===== config.mk =====
export PLATFORM = ihp-sg13g2
export DESIGN_NAME = intr_ctrl
export DESIGN_NICKNAME = d
export VERILOG_FILES = /design/src/rtl/intr_ctrl.sv
export SDC_FILE = /design/constraint.sdc
export NUM_CORES = 1
export LEC_CHECK = 0
export CAP_MARGIN = 20
export CELL_PAD_IN_SITES_DETAIL_PLACEMENT = 2
export CELL_PAD_IN_SITES_GLOBAL_PLACEMENT = 2
export CORE_AREA = 20 20 83 86
export CTS_BUF_LIST = sg13g2_buf_16
export DETAILED_ROUTE_END_ITERATION = 6
export DIE_AREA = 0 0 103 106
export DONT_BUFFER_PORTS = 1
export PLACE_DENSITY = 0.85
export SLEW_MARGIN = 0
export SYNTH_ARGS = -nofsm -noshare
export SYNTH_HDL_FRONTEND = slang
export SYNTH_SLANG_ARGS = --single-unit
export TNS_END_PERCENT = 1

===== constraint.sdc =====
create_clock -name clk -period 2.3 [get_ports clk]
set_input_delay 0.345 -clock clk [delete_from_list [all_inputs] [get_ports clk]]
set_output_delay 0.345 -clock clk [all_outputs]
set_load 0.03 [all_outputs]

===== src/rtl/intr_ctrl.sv =====
// intr_ctrl: prioritized interrupt controller with pending/mask registers and an IDLE/REQ/SERVICE handshake.
// Define INTR_CTRL_EDGE_EN for rising-edge-sensitive irq lines; the default build is level-sensitive.
module intr_ctrl #(
   parameter int N_IRQ = 4
) (
   input  logic             clk,
   input  logic             reset,
   input  logic [N_IRQ-1:0] irq,
   input  logic             intr_en,
   input  logic             inst_boundary,
   input  logic             iret,
   input  logic             wr_en,
   input  logic [1:0]       wr_addr,
   input  logic [31:0]      wr_data,
   output logic             intr_req,
   output logic [3:0]       intr_id,
   output logic             in_service,
   output logic [N_IRQ-1:0] pending,
   output logic [N_IRQ-1:0] mask
);

   typedef enum logic [1:0] {
      IDLE    = 2'd0,
      REQ     = 2'd1,
      SERVICE = 2'd2
   } state_e;

   localparam logic [1:0]       ADDR_MASK   = 2'd0;
   localparam logic [1:0]       ADDR_CLR    = 2'd1;
   localparam logic [1:0]       ADDR_SET    = 2'd2;
   localparam logic [N_IRQ-1:0] ZERO_VEC    = {N_IRQ{1'b0}};
   localparam logic [N_IRQ-1:0] ONE_HOT_LSB = {{(N_IRQ-1){1'b0}}, 1'b1};

   state_e           state_q;
   logic             intr_req_q;
   logic             in_service_q;
   logic [3:0]       intr_id_q;
   logic [N_IRQ-1:0] pending_q;
   logic [N_IRQ-1:0] pending_d;
   logic [N_IRQ-1:0] mask_q;
   logic [N_IRQ-1:0] mask_d;
   logic [N_IRQ-1:0] eligible_s;
   logic [N_IRQ-1:0] elig_shift_s;
   logic [N_IRQ-1:0] irq_set_s;
   logic [N_IRQ-1:0] sw_set_s;
   logic [N_IRQ-1:0] sw_clr_s;
   logic [N_IRQ-1:0] accept_clr_s;
   logic             id_eligible_s;
   logic             unused_wr_data_s;

   // Lowest index wins: scan from the top so the last hit is the smallest index.
   function automatic logic [3:0] prio_idx(input logic [N_IRQ-1:0] vec);
      logic [3:0] idx;
      idx = 4'd0;
      for (int i = N_IRQ - 1; i >= 0; i--) begin
         if (vec[i]) begin
            idx = 4'(i);
         end else begin
            idx = idx;
         end
      end
      return idx;
   endfunction

`ifdef INTR_CTRL_EDGE_EN
   logic [N_IRQ-1:0] irq_q;

   // Previous irq sample for rising-edge detection.
   always_ff @(posedge clk) begin
      if (reset) begin
         irq_q <= ZERO_VEC;
      end else begin
         irq_q <= irq;
      end
   end

   assign irq_set_s = irq & ~irq_q;
`else
   assign irq_set_s = irq;
`endif

   assign eligible_s       = pending_q & mask_q;
   assign elig_shift_s     = eligible_s >> intr_id_q;
   assign id_eligible_s    = elig_shift_s[0];
   assign unused_wr_data_s = ^wr_data[31:N_IRQ];

   // Register-write decode and pending next state; sets are applied last so they win over clears.
   always_comb begin
      sw_set_s     = ZERO_VEC;
      sw_clr_s     = ZERO_VEC;
      mask_d       = mask_q;
      accept_clr_s = ZERO_VEC;
      if (wr_en) begin
         case (wr_addr)
            ADDR_MASK: mask_d   = wr_data[N_IRQ-1:0];
            ADDR_CLR:  sw_clr_s = wr_data[N_IRQ-1:0];
            ADDR_SET:  sw_set_s = wr_data[N_IRQ-1:0];
            default:   mask_d   = mask_q;
         endcase
      end else begin
         mask_d = mask_q;
      end
      if ((state_q == REQ) && inst_boundary) begin
         accept_clr_s = ONE_HOT_LSB << intr_id_q;
      end else begin
         accept_clr_s = ZERO_VEC;
      end
      pending_d = (pending_q & ~(sw_clr_s | accept_clr_s)) | irq_set_s | sw_set_s;
   end

   // Pending and mask registers.
   always_ff @(posedge clk) begin
      if (reset) begin
         pending_q <= ZERO_VEC;
         mask_q    <= ZERO_VEC;
      end else begin
         pending_q <= pending_d;
         mask_q    <= mask_d;
      end
   end

   // Request handshake FSM; intr_id is frozen while a request is outstanding.
   always_ff @(posedge clk) begin
      if (reset) begin
         state_q      <= IDLE;
         intr_req_q   <= 1'b0;
         in_service_q <= 1'b0;
         intr_id_q    <= 4'd0;
      end else begin
         case (state_q)
            IDLE: begin
               if (intr_en && (eligible_s != ZERO_VEC)) begin
                  state_q    <= REQ;
                  intr_id_q  <= prio_idx(eligible_s);
                  intr_req_q <= 1'b1;
               end
            end
            REQ: begin
               if (inst_boundary) begin
                  state_q      <= SERVICE;
                  intr_req_q   <= 1'b0;
                  in_service_q <= 1'b1;
               end else if (!intr_en || !id_eligible_s) begin
                  state_q    <= IDLE;
                  intr_req_q <= 1'b0;
               end
            end
            SERVICE: begin
               if (iret) begin
                  state_q      <= IDLE;
                  in_service_q <= 1'b0;
               end
            end
            default: begin
               state_q      <= IDLE;
               intr_req_q   <= 1'b0;
               in_service_q <= 1'b0;
            end
         endcase
      end
   end

   assign intr_req   = intr_req_q;
   assign intr_id    = intr_id_q;
   assign in_service = in_service_q;
   assign pending    = pending_q;
   assign mask       = mask_q;

endmodule


==> results of run 1 <==
-- layer usage --
| metal | up-vias | routed length (um) | global-route usage (%) |
|---|---|---|---|
| Metal5 | - | 0 | 0 |
| Metal4 | 0 | 0 | 0 |
| Metal3 | 0 | 1380 | 6.81 |
| Metal2 | 253 | 1560 | 10.1 |
| Metal1 | 320 | - | - |
-- how the worst max path moves through the flow --
stage / startpoint / endpoint / cells past startpoint
after global routing: pending[0] / intr_req / 4
after detailed placement: pending[0] / intr_req / 4
final: pending[0] / intr_req / 4
after floorplan: pending[0] / intr_req / 4
after CTS: pending[0] / intr_req / 4
after global placement: mask[0] / intr_req / 4
-- critical path: cells and delay by family (launching register included) --
kind	cells	cell delay, ns
compound gates	1	0.14
flops	1	0.29
mux	1	0.22
simple gates	2	0.30
-- layout by cell type (no fill, tap or decap) --
cell      instances
inv_8             1
dfrbpq_1         14
nand4_1           2
nor2_1            3
buf_16            3
a221oi_1          2
and2_1            1
tiehi            14
mux2_1            4
o21ai_1           6
a21oi_1          12
nand2_2           4
nor2b_1           4
nand3b_1          2
nor3_2            1
mux4_1            1
nor3_1            2
or4_1             1
nand2_1           6
inv_1            10
tielo             2
a21o_1            5
-- sequential cells by signal (all words and copies together) (netlist names) --
name and flops:
mask 4, pending 4, intr_id 2, intr_req 1, in_service 1, state_q 2
-- stage by stage --
stage | power, mW | util (%)
after detailed placement | 0.383 | 39.5
after floorplan | 0.378 | -
final | 0.635 | 43.1
after global routing | 0.655 | 43.1
after global placement | 0.382 | 39.5
after CTS | 0.640 | 43.1
-- power groups by stage --
stage	logic (mW)	clock network [mW]	registers, mW
after global placement	0.0246	0	0.357
final	0.0259	0.254	0.355
after detailed placement	0.0256	0	0.358
after floorplan	0.0238	0	0.355
after global routing	0.0298	0.269	0.356
after CTS	0.0257	0.259	0.355
-- logic make-up (layout without fill, tap and decap cells) --
group	Yosys count	in the layout	share of synthesized area, %
buffers and inverters	14	14	6.68
other	2	16	1.03
flip-flops	14	14	48.6
AND/OR/NAND/NOR	26	26	17.7
AO/OA/AOI/OAI	25	25	18.1
multiplexers	5	5	7.84
-- final cells by class --
class | instances | area share [%]
multi-input cells | 56 | 37.9
clock buffers | 3 | 8.36
inverters | 11 | 4.46
flip-flops and latches | 14 | 42.1
tie cells | 16 | 7.13
==> run_results.csv, run 1 <==
group,metric,value,unit
detailed_routing,vias_per_cell,5.73,
clock_tree,cts-root-buf,"buf_16",
clock_tree,clk_pin_slew_worst_paths,0.02,ns
place,pre_cts_ws,1.20,ns
detailed_routing,drtIter0Drc,28,
global_route,grt_pass1_vias,681,
sta,hold_violations,0,
clock_tree,cts_resized,0,
logic_synthesis,syn_area,1410,um^2
place,place.gp.congestion,0.512,
detailed_routing,ant_nets,0,
sta,fin_crit,1.10,ns
clock_tree,cts.hold.buffers_added,0,
worst_setup_path,path_max_fanout,4,
worst_setup_path,required,2.28,ns
floorplan,die_x,103,um
sta,slew_viol_final,0,
logic_synthesis,ys_seq_area_share,48.6,%
clock_tree,clock_path_buffers,2,
pwr,power.density,390,nW/um^2
clock_tree,cts_htree_levels,1,
clock_tree,clkLatencyLatePin,0.12,ns
logic_synthesis,synth_top_area_share,48.6,%
pwr,ir_drop,1490,uV
pwr,pwr-share-clk,40.1,%
pwr,p_int,541,uW
floorplan,dieArea,10900,um^2
sta,worst_slew_margin_rel,87.0,%
min_path,whs_endpoint,"mask[3]",
place,place.port_buffers,0,
detailed_routing,avgRoutedWirePerCell,29.4,um
worst_setup_path,cp_data_arrival_time,1.08,ns
floorplan,io_pins,58,
worst_setup_path,reg2reg_slack,1.20,ns
logic_synthesis,ys.flop_type,"dfrbpq_1",
logic_synthesis,yosysMostFrequentCell,"dfrbpq_1",
sta,whs,0.276,ns
status,run_status,"completed",
worst_setup_path,critPathCaptureType,"flip-flop",
sta,tightest_slew,0.326,ns
detailed_routing,vias,573,
global_route,grt_max_degree,15,
global_route,grt_pass1_wl,4750,um
logic_synthesis,yosys.area.top_type,"dfrbpq_1",
detailed_routing,routed_wl,2940,um
logic_synthesis,synth.yosys.warnings,1,
floorplan,taps,0,
worst_setup_path,crit_chain,"nand2_2 > mux4_1 > or4_1 > a221oi_1",
finish,instances_no_fill,100,
finish,area_delta_synth_final,15.3,%
logic_synthesis,synth.distinct_cells,22,
worst_setup_path,r2r_cells,4,
finish,register_area,686,um^2
finish,antenna_cells,0,
flow_run,drv_cap,0,
floorplan,die_h,106,um
min_path,min_path_cells,1,
detailed_routing,first_pass_iters,2,
finish,drive_gt1_share,9.00,%
place,hpwlAfterDp,2500,um
worst_setup_path,r2r-end,"intr_req",
pwr,seq_power_share,55.8,%
finish,nFillCells,256,
sta,drv_fanout,0,
sta,tns,0,ns
finish,layout.nets,146,
worst_setup_path,crit_type,"flip-flop to flip-flop",
worst_setup_path,slowest_stage,"dfrbpq_1",
logic_synthesis,ys_ff_latch,14,
floorplan,core-area,3770,um^2
finish,multi_input_area,617,um^2
pwr,comb_power_share,4.1,%
worst_setup_path,rr_startpoint,"pending[0]",
pwr,switching_share,14.7,%
min_path,worstHoldStart,"reset",
worst_setup_path,startpoint_type,"flip-flop",
sta,skew,0.000233,ns
global_route,grt_remaining_overflow,0,
pwr,power.leakage,139,nW
place,post_dp_cell_area,1490,um^2
clock_tree,tritoncts,"done",
logic_synthesis,synth_commonest_cells,"dfrbpq_1, a21oi_1, inv_1, nand2_1, o21ai_1",
clock_tree,numCtsBuffers,3,
logic_synthesis,netlist_top_cells_area,"dfrbpq_1, a21oi_1, mux2_1",
clock_tree,cts_setup_buffers,0,
floorplan,row_count,16,
logic_synthesis,synthCells,86,
pwr,power_switching,93.6,uW
sta,fin_crit_sh,47.6,%
sta,max_clock_freq,0.913,GHz
clock_tree,clock_sinks,14,
sta,layout_setup_ws,1.20,ns
floorplan,floorplan.initialDensity,37.4,%
finish,fin_area,1630,um^2
min_path,holdCritPathClass,"input port to flip-flop",
place,dpl.cell_count,97,
global_route,antenna_found_initial,0,
worst_setup_path,cpPeakStageDelay,0.29,ns
sta,rsz0062_at_grt,"false",
logic_synthesis,avgSynthCellArea,16.4,um^2
detailed_routing,drc,0,
sta,setup_violations,0,
global_route,grtUsageTotal,4.11,%
(Power assumes the default switching activity.)
==> inputs of run 2 (changes only) <==
CORE_AREA = default   (was 20 20 83 86)
CORE_MARGIN = 20   (was default)
CORE_UTILIZATION = 31   (was default)
DIE_AREA = default   (was 0 0 103 106)
PLACE_DENSITY = 0.78   (was 0.85)
clock period = 0.9 ns   (was 2.3 ns; I/O delays follow)
==> run 2 against run 1 <==
  * The flow now finishes with violations (negative setup slack)
  * Final cell count rose by 20%
  * Critical path depth did not move
  * Highest routed layer is now Metal4
  * Clock power rose to 2.6 times the previous value
  * Sequential cell count did not move
  * Combinational power rose to 4.0 times the previous value
  * Register-to-register slack got worse by 1.2 ns
  * Worst hold slack got worse by 0.21 ns
  * Die area rose by 5.8%
  * Clock-buffer cell count did not move
  * Clock skew barely moved
  * Sequential share of layout area fell by 3.0 points
  * Largest cell class unchanged
==> run_results.csv, run 2 (synthesis results as in run 1) <==
group,metric,value,unit
detailed_routing,vias,637,
clock_tree,cts-root-buf,"buf_16",
finish,multi_input_area,624,um^2
worst_setup_path,cpPeakStageDelay,0.20,ns
pwr,p_total,1.66,mW
sta,hold_violations,0,
finish,post-route-util,41.6,%
floorplan,die_h,107,um
place,place.gp.congestion,0.506,
global_route,grt_remaining_overflow,0,
place,dpl.cell_count,116,
sta,whs,0.0649,ns
place,place.port_buffers,0,
detailed_routing,wl_metal4,18,um
finish,final_cell_mix,"buf_1, tiehi, a21oi_1, inv_1, dfrbpq_2",
worst_setup_path,cp_data_arrival_time,0.90,ns
detailed_routing,routed_wl,3260,um
finish,register_area,704,um^2
worst_setup_path,path_max_fanout,3,
floorplan,row_count,17,
place,pre_cts_ws,-0.0341,ns
sta,max_clock_freq,1.09,GHz
floorplan,dieArea,11600,um^2
finish,antenna_cells,0,
floorplan,taps,0,
worst_setup_path,crit_chain,"nand2_2 > mux4_1 > or4_1 > a221oi_1",
sta,slew_viol_final,0,
worst_setup_path,startpoint_type,"flip-flop",
sta,fin_crit_sh,102,%
detailed_routing,route.metal3.wl,1480,um
sta,drv_fanout,0,
sta,fin_crit,0.917,ns
finish,drive_gt1_share,18.3,%
floorplan,floorplan.initialDensity,32.7,%
global_route,grtUsageTotal,4.32,%
clock_tree,clock_path_buffers,2,
detailed_routing,drtIter0Drc,24,
sta,layout_setup_ws,-0.0170,ns
clock_tree,tritoncts,"done",
finish,fin_area,1800,um^2
pwr,power.density,924,nW/um^2
sta,tns,-0.0170,ns
place,post_dp_cell_area,1650,um^2
finish,final_common_cell,"buf_1",
sta,worst_slew_margin_rel,90.9,%
detailed_routing,wl_metal2,1760,um
finish,instances_no_fill,120,
clock_tree,numCtsBuffers,3,
floorplan,core-area,4320,um^2
clock_tree,clock_sinks,14,
detailed_routing,ant_nets,0,
worst_setup_path,required,0.88,ns
detailed_routing,first_pass_iters,4,
sta,setup_violations,1,
detailed_routing,drc,0,
clock_tree,cts_setup_buffers,0,
worst_setup_path,critPathCaptureType,"flip-flop",
pwr,power.leakage,161,nW
finish,layout.nets,165,
finish,nFillCells,303,
finish,area_delta_synth_final,27.4,%
worst_setup_path,slowest_stage,"mux4_1",
min_path,holdCritPathClass,"input port to flip-flop",
global_route,grt_max_degree,15,
global_route,antenna_found_initial,0,
pwr,ir_drop,3630,uV
worst_setup_path,crit_type,"flip-flop to flip-flop",
clock_tree,clkLatencyLatePin,0.12,ns
sta,rsz0062_at_grt,"true",
global_route,grt_pass1_wl,5220,um
clock_tree,cts_htree_levels,1,
flow_run,drv_cap,0,
sta,skew,0.000387,ns
clock_tree,clk_pin_slew_worst_paths,0.02,ns
floorplan,io_pins,58,
place,hpwlAfterDp,2790,um
clock_tree,cts.hold.buffers_added,0,
global_route,grt_pass1_vias,761,
detailed_routing,vias_per_cell,5.31,
status,violations,"negative setup slack",
detailed_routing,avgRoutedWirePerCell,27.2,um
status,run_status,"finished, violations left",
floorplan,die_x,107,um
sta,tightest_slew,0.229,ns
-- run 2: what timing repair did --
| action | CTS | global route |
|---|---|---|
| gates resized for setup | 0 | 4 |
| setup endpoints to repair | 1 | 6 |
| pin swaps | 1 | 3 |
| gates cloned | 0 | 0 |
-- run 2: final cells by class --
type | count | share of cell area, %
clock buffer | 3 | 7.57
clock inverter | 1 | 0.303
inverter | 11 | 4.04
multi-input combinational | 56 | 34.7
sequential | 14 | 39.2
tie | 16 | 6.46
timing repair buffer | 19 | 7.77
-- run 2: where the power goes --
group	switching [mW]	internal (mW)
Sequential	0.0118	0.876
Combinational	0.0671	0.0370
Clock	0.180	0.489
Total	0.259	1.40
-- run 2: critical path, delay by kind of cell (launching register included) --
kind | cells | cell delay [ns]
AND/OR/NAND/NOR | 2 | 0.24
multiplexers | 1 | 0.20
flip-flops | 1 | 0.19
AO/OA/AOI/OAI | 1 | 0.14
-- run 2: per-layer routing --
metal	GRT usage (%)	part of all wire, %	vias up
Metal1	-	-	357
Metal2	11.1	54	278
Metal3	6.73	45	2
Metal4	0	0.55	0
Metal5	0	0	-
-- run 2: final timing paths --
path	startpoint	endpoint	slack, ns	depth (start not counted)
max	pending[2]	intr_req	-0.02	4
max reg2reg	pending[2]	intr_req	-0.02	4
min reg2reg	state_q[0]	intr_req	0.31	1
min	reset	in_service	0.06	1
==> inputs of run 3 (changes only) <==
CORE_AREA = 20 20 83 86   (was default)
CORE_MARGIN = default   (was 20)
CORE_UTILIZATION = default   (was 31)
DIE_AREA = 0 0 103 106   (was default)
PLACE_DENSITY = 0.85   (was 0.78)
clock period = 1.2 ns   (was 0.9 ns; I/O delays follow)
==> run 3 against run 2 <==
  * The flow now finishes without violations
  * Die area decreased by 5.5%
  * Cell area decreased by 5.4%
  * First-iteration DRC count decreased by 21%
  * Sequential cell count unchanged
  * Non-clock buffer count decreased by 9
  * Worst hold slack improved by 0.046 ns
  * Critical path type unchanged
  * Largest cell class unchanged
==> run_results.csv, run 3 (synthesis results as in run 1) <==
group,metric,value,unit
status,run_status,"completed",
clock_tree,clk_pin_slew_worst_paths,0.02,ns
global_route,grt_pass1_wl,4870,um
floorplan,io_pins,58,
flow_run,drv_cap,0,
worst_setup_path,cp_data_arrival_time,0.91,ns
detailed_routing,wl_metal2,1760,um
global_route,grtUsageTotal,4.32,%
floorplan,floorplan.initialDensity,37.4,%
clock_tree,cts_htree_levels,1,
floorplan,die_x,103,um
clock_tree,clock_sinks,14,
detailed_routing,drtIter0Drc,19,
detailed_routing,route.metal3.wl,1390,um
global_route,antenna_found_initial,0,
detailed_routing,avgRoutedWirePerCell,28.7,um
sta,fin_crit_sh,77.7,%
worst_setup_path,timing.critical_path.from,"intr_id[1]",
floorplan,die_h,106,um
finish,final_cell_mix,"dfrbpq_1, tiehi, a21oi_1, inv_1, buf_1",
sta,setup_violations,0,
clock_tree,cts.hold.buffers_added,0,
min_path,holdCritPathClass,"input port to flip-flop",
finish,area_delta_synth_final,20.4,%
floorplan,row_count,16,
global_route,grt_pass1_vias,670,
worst_setup_path,crit_type,"flip-flop to flip-flop",
pwr,p_total,1.23,mW
sta,rsz0062_at_grt,"false",
clock_tree,tritoncts,"done",
clock_tree,cts-root-buf,"buf_16",
detailed_routing,routed_wl,3150,um
floorplan,dieArea,10900,um^2
floorplan,taps,0,
clock_tree,clkLatencyLatePin,0.12,ns
place,place.port_buffers,0,
clock_tree,cts_setup_buffers,0,
sta,fin_crit,0.933,ns
pwr,power.density,722,nW/um^2
sta,tns,0,ns
sta,skew,0.000324,ns
sta,slew_viol_final,0,
detailed_routing,vias,624,
worst_setup_path,reg2reg_slack,0.27,ns
worst_setup_path,startpoint_type,"flip-flop",
min_path,worstHoldStart,"reset",
pwr,ir_drop,5110,uV
place,place.gp.congestion,0.510,
detailed_routing,first_pass_iters,2,
worst_setup_path,required,1.18,ns
sta,tightest_slew,0.347,ns
detailed_routing,ant_nets,0,
pwr,power.leakage,133,nW
worst_setup_path,path_max_fanout,4,
worst_setup_path,rr_startpoint,"intr_id[1]",
place,dpl.cell_count,107,
sta,worst_slew_margin_rel,86.2,%
clock_tree,numCtsBuffers,3,
sta,drv_fanout,0,
sta,hold_violations,0,
finish,layout.nets,156,
global_route,grt_remaining_overflow,0,
detailed_routing,wl_metal4,0,um
floorplan,core-area,3770,um^2
clock_tree,cts_resized,0,
place,hpwlAfterDp,2680,um
sta,max_clock_freq,1.07,GHz
detailed_routing,drc,0,
clock_tree,clock_path_buffers,2,
finish,antenna_cells,0,
finish,drive_gt1_share,8.18,%
detailed_routing,vias_per_cell,5.67,
detailed_routing,maxUsedRoutingLayer,"Metal3",
worst_setup_path,critPathCaptureType,"flip-flop",
finish,instances_no_fill,110,
global_route,grt_max_degree,15,
==> run 3: changes by cell type in the layout (fill, tap and decap cells not counted), sizes merged <==
| cell | before | now |
|---|---|---|
| buf | 22 | 13 |
| inv | 12 | 11 |
==> run 3: worst paths after layout <==
path	to	cells after the start
worst min-delay path	pending[2]	1
worst max register to register	intr_req	4
worst min register to register	state_q[1]	2
worst max-delay path	intr_req	4
==> run 3: area by class of cell <==
type	instances	area (um^2)
Multi-Input combinational cell	56	617
Clock buffer	3	136
Inverter	11	72.6
Tie cell	16	116
Sequential cell	14	686
Fill cell	260	2070
Timing Repair Buffer	10	72.6
==> run 3: through the flow <==
stage	hold slack (ns)	setup slack [ns]	area (um^2)	utilization, %
floorplan	0.233	0.210	1510	-
global placement	0.243	0.278	1560	41.4
detailed placement	0.244	0.258	1560	41.4
CTS	0.111	0.251	1700	45.0
global route	0.112	0.193	1700	45.0
finish	0.111	0.267	1700	45.0
==> run 3: metal layers <==
metal | track usage [%] | vias up
Metal3 | 6.45 | 0
Metal2 | 11.6 | 285
Metal5 | 0 | -
Metal4 | 0 | 0
Metal1 | - | 339
==> run 3: where the power goes <==
| group | total [mW] | internal, mW | switching (mW) |
|---|---|---|---|
| combinational | 0.0768 | 0.0255 | 0.0513 |
| sequential | 0.660 | 0.652 | 0.00827 |
| clock | 0.490 | 0.364 | 0.126 |
==> run 3: worst max-delay path: stages (launching register included) <==
cell and delay, ns:
dfrbpq_1 0.21, inv_8 0.04, mux4_1 0.21, or4_1 0.18, a221oi_1 0.15
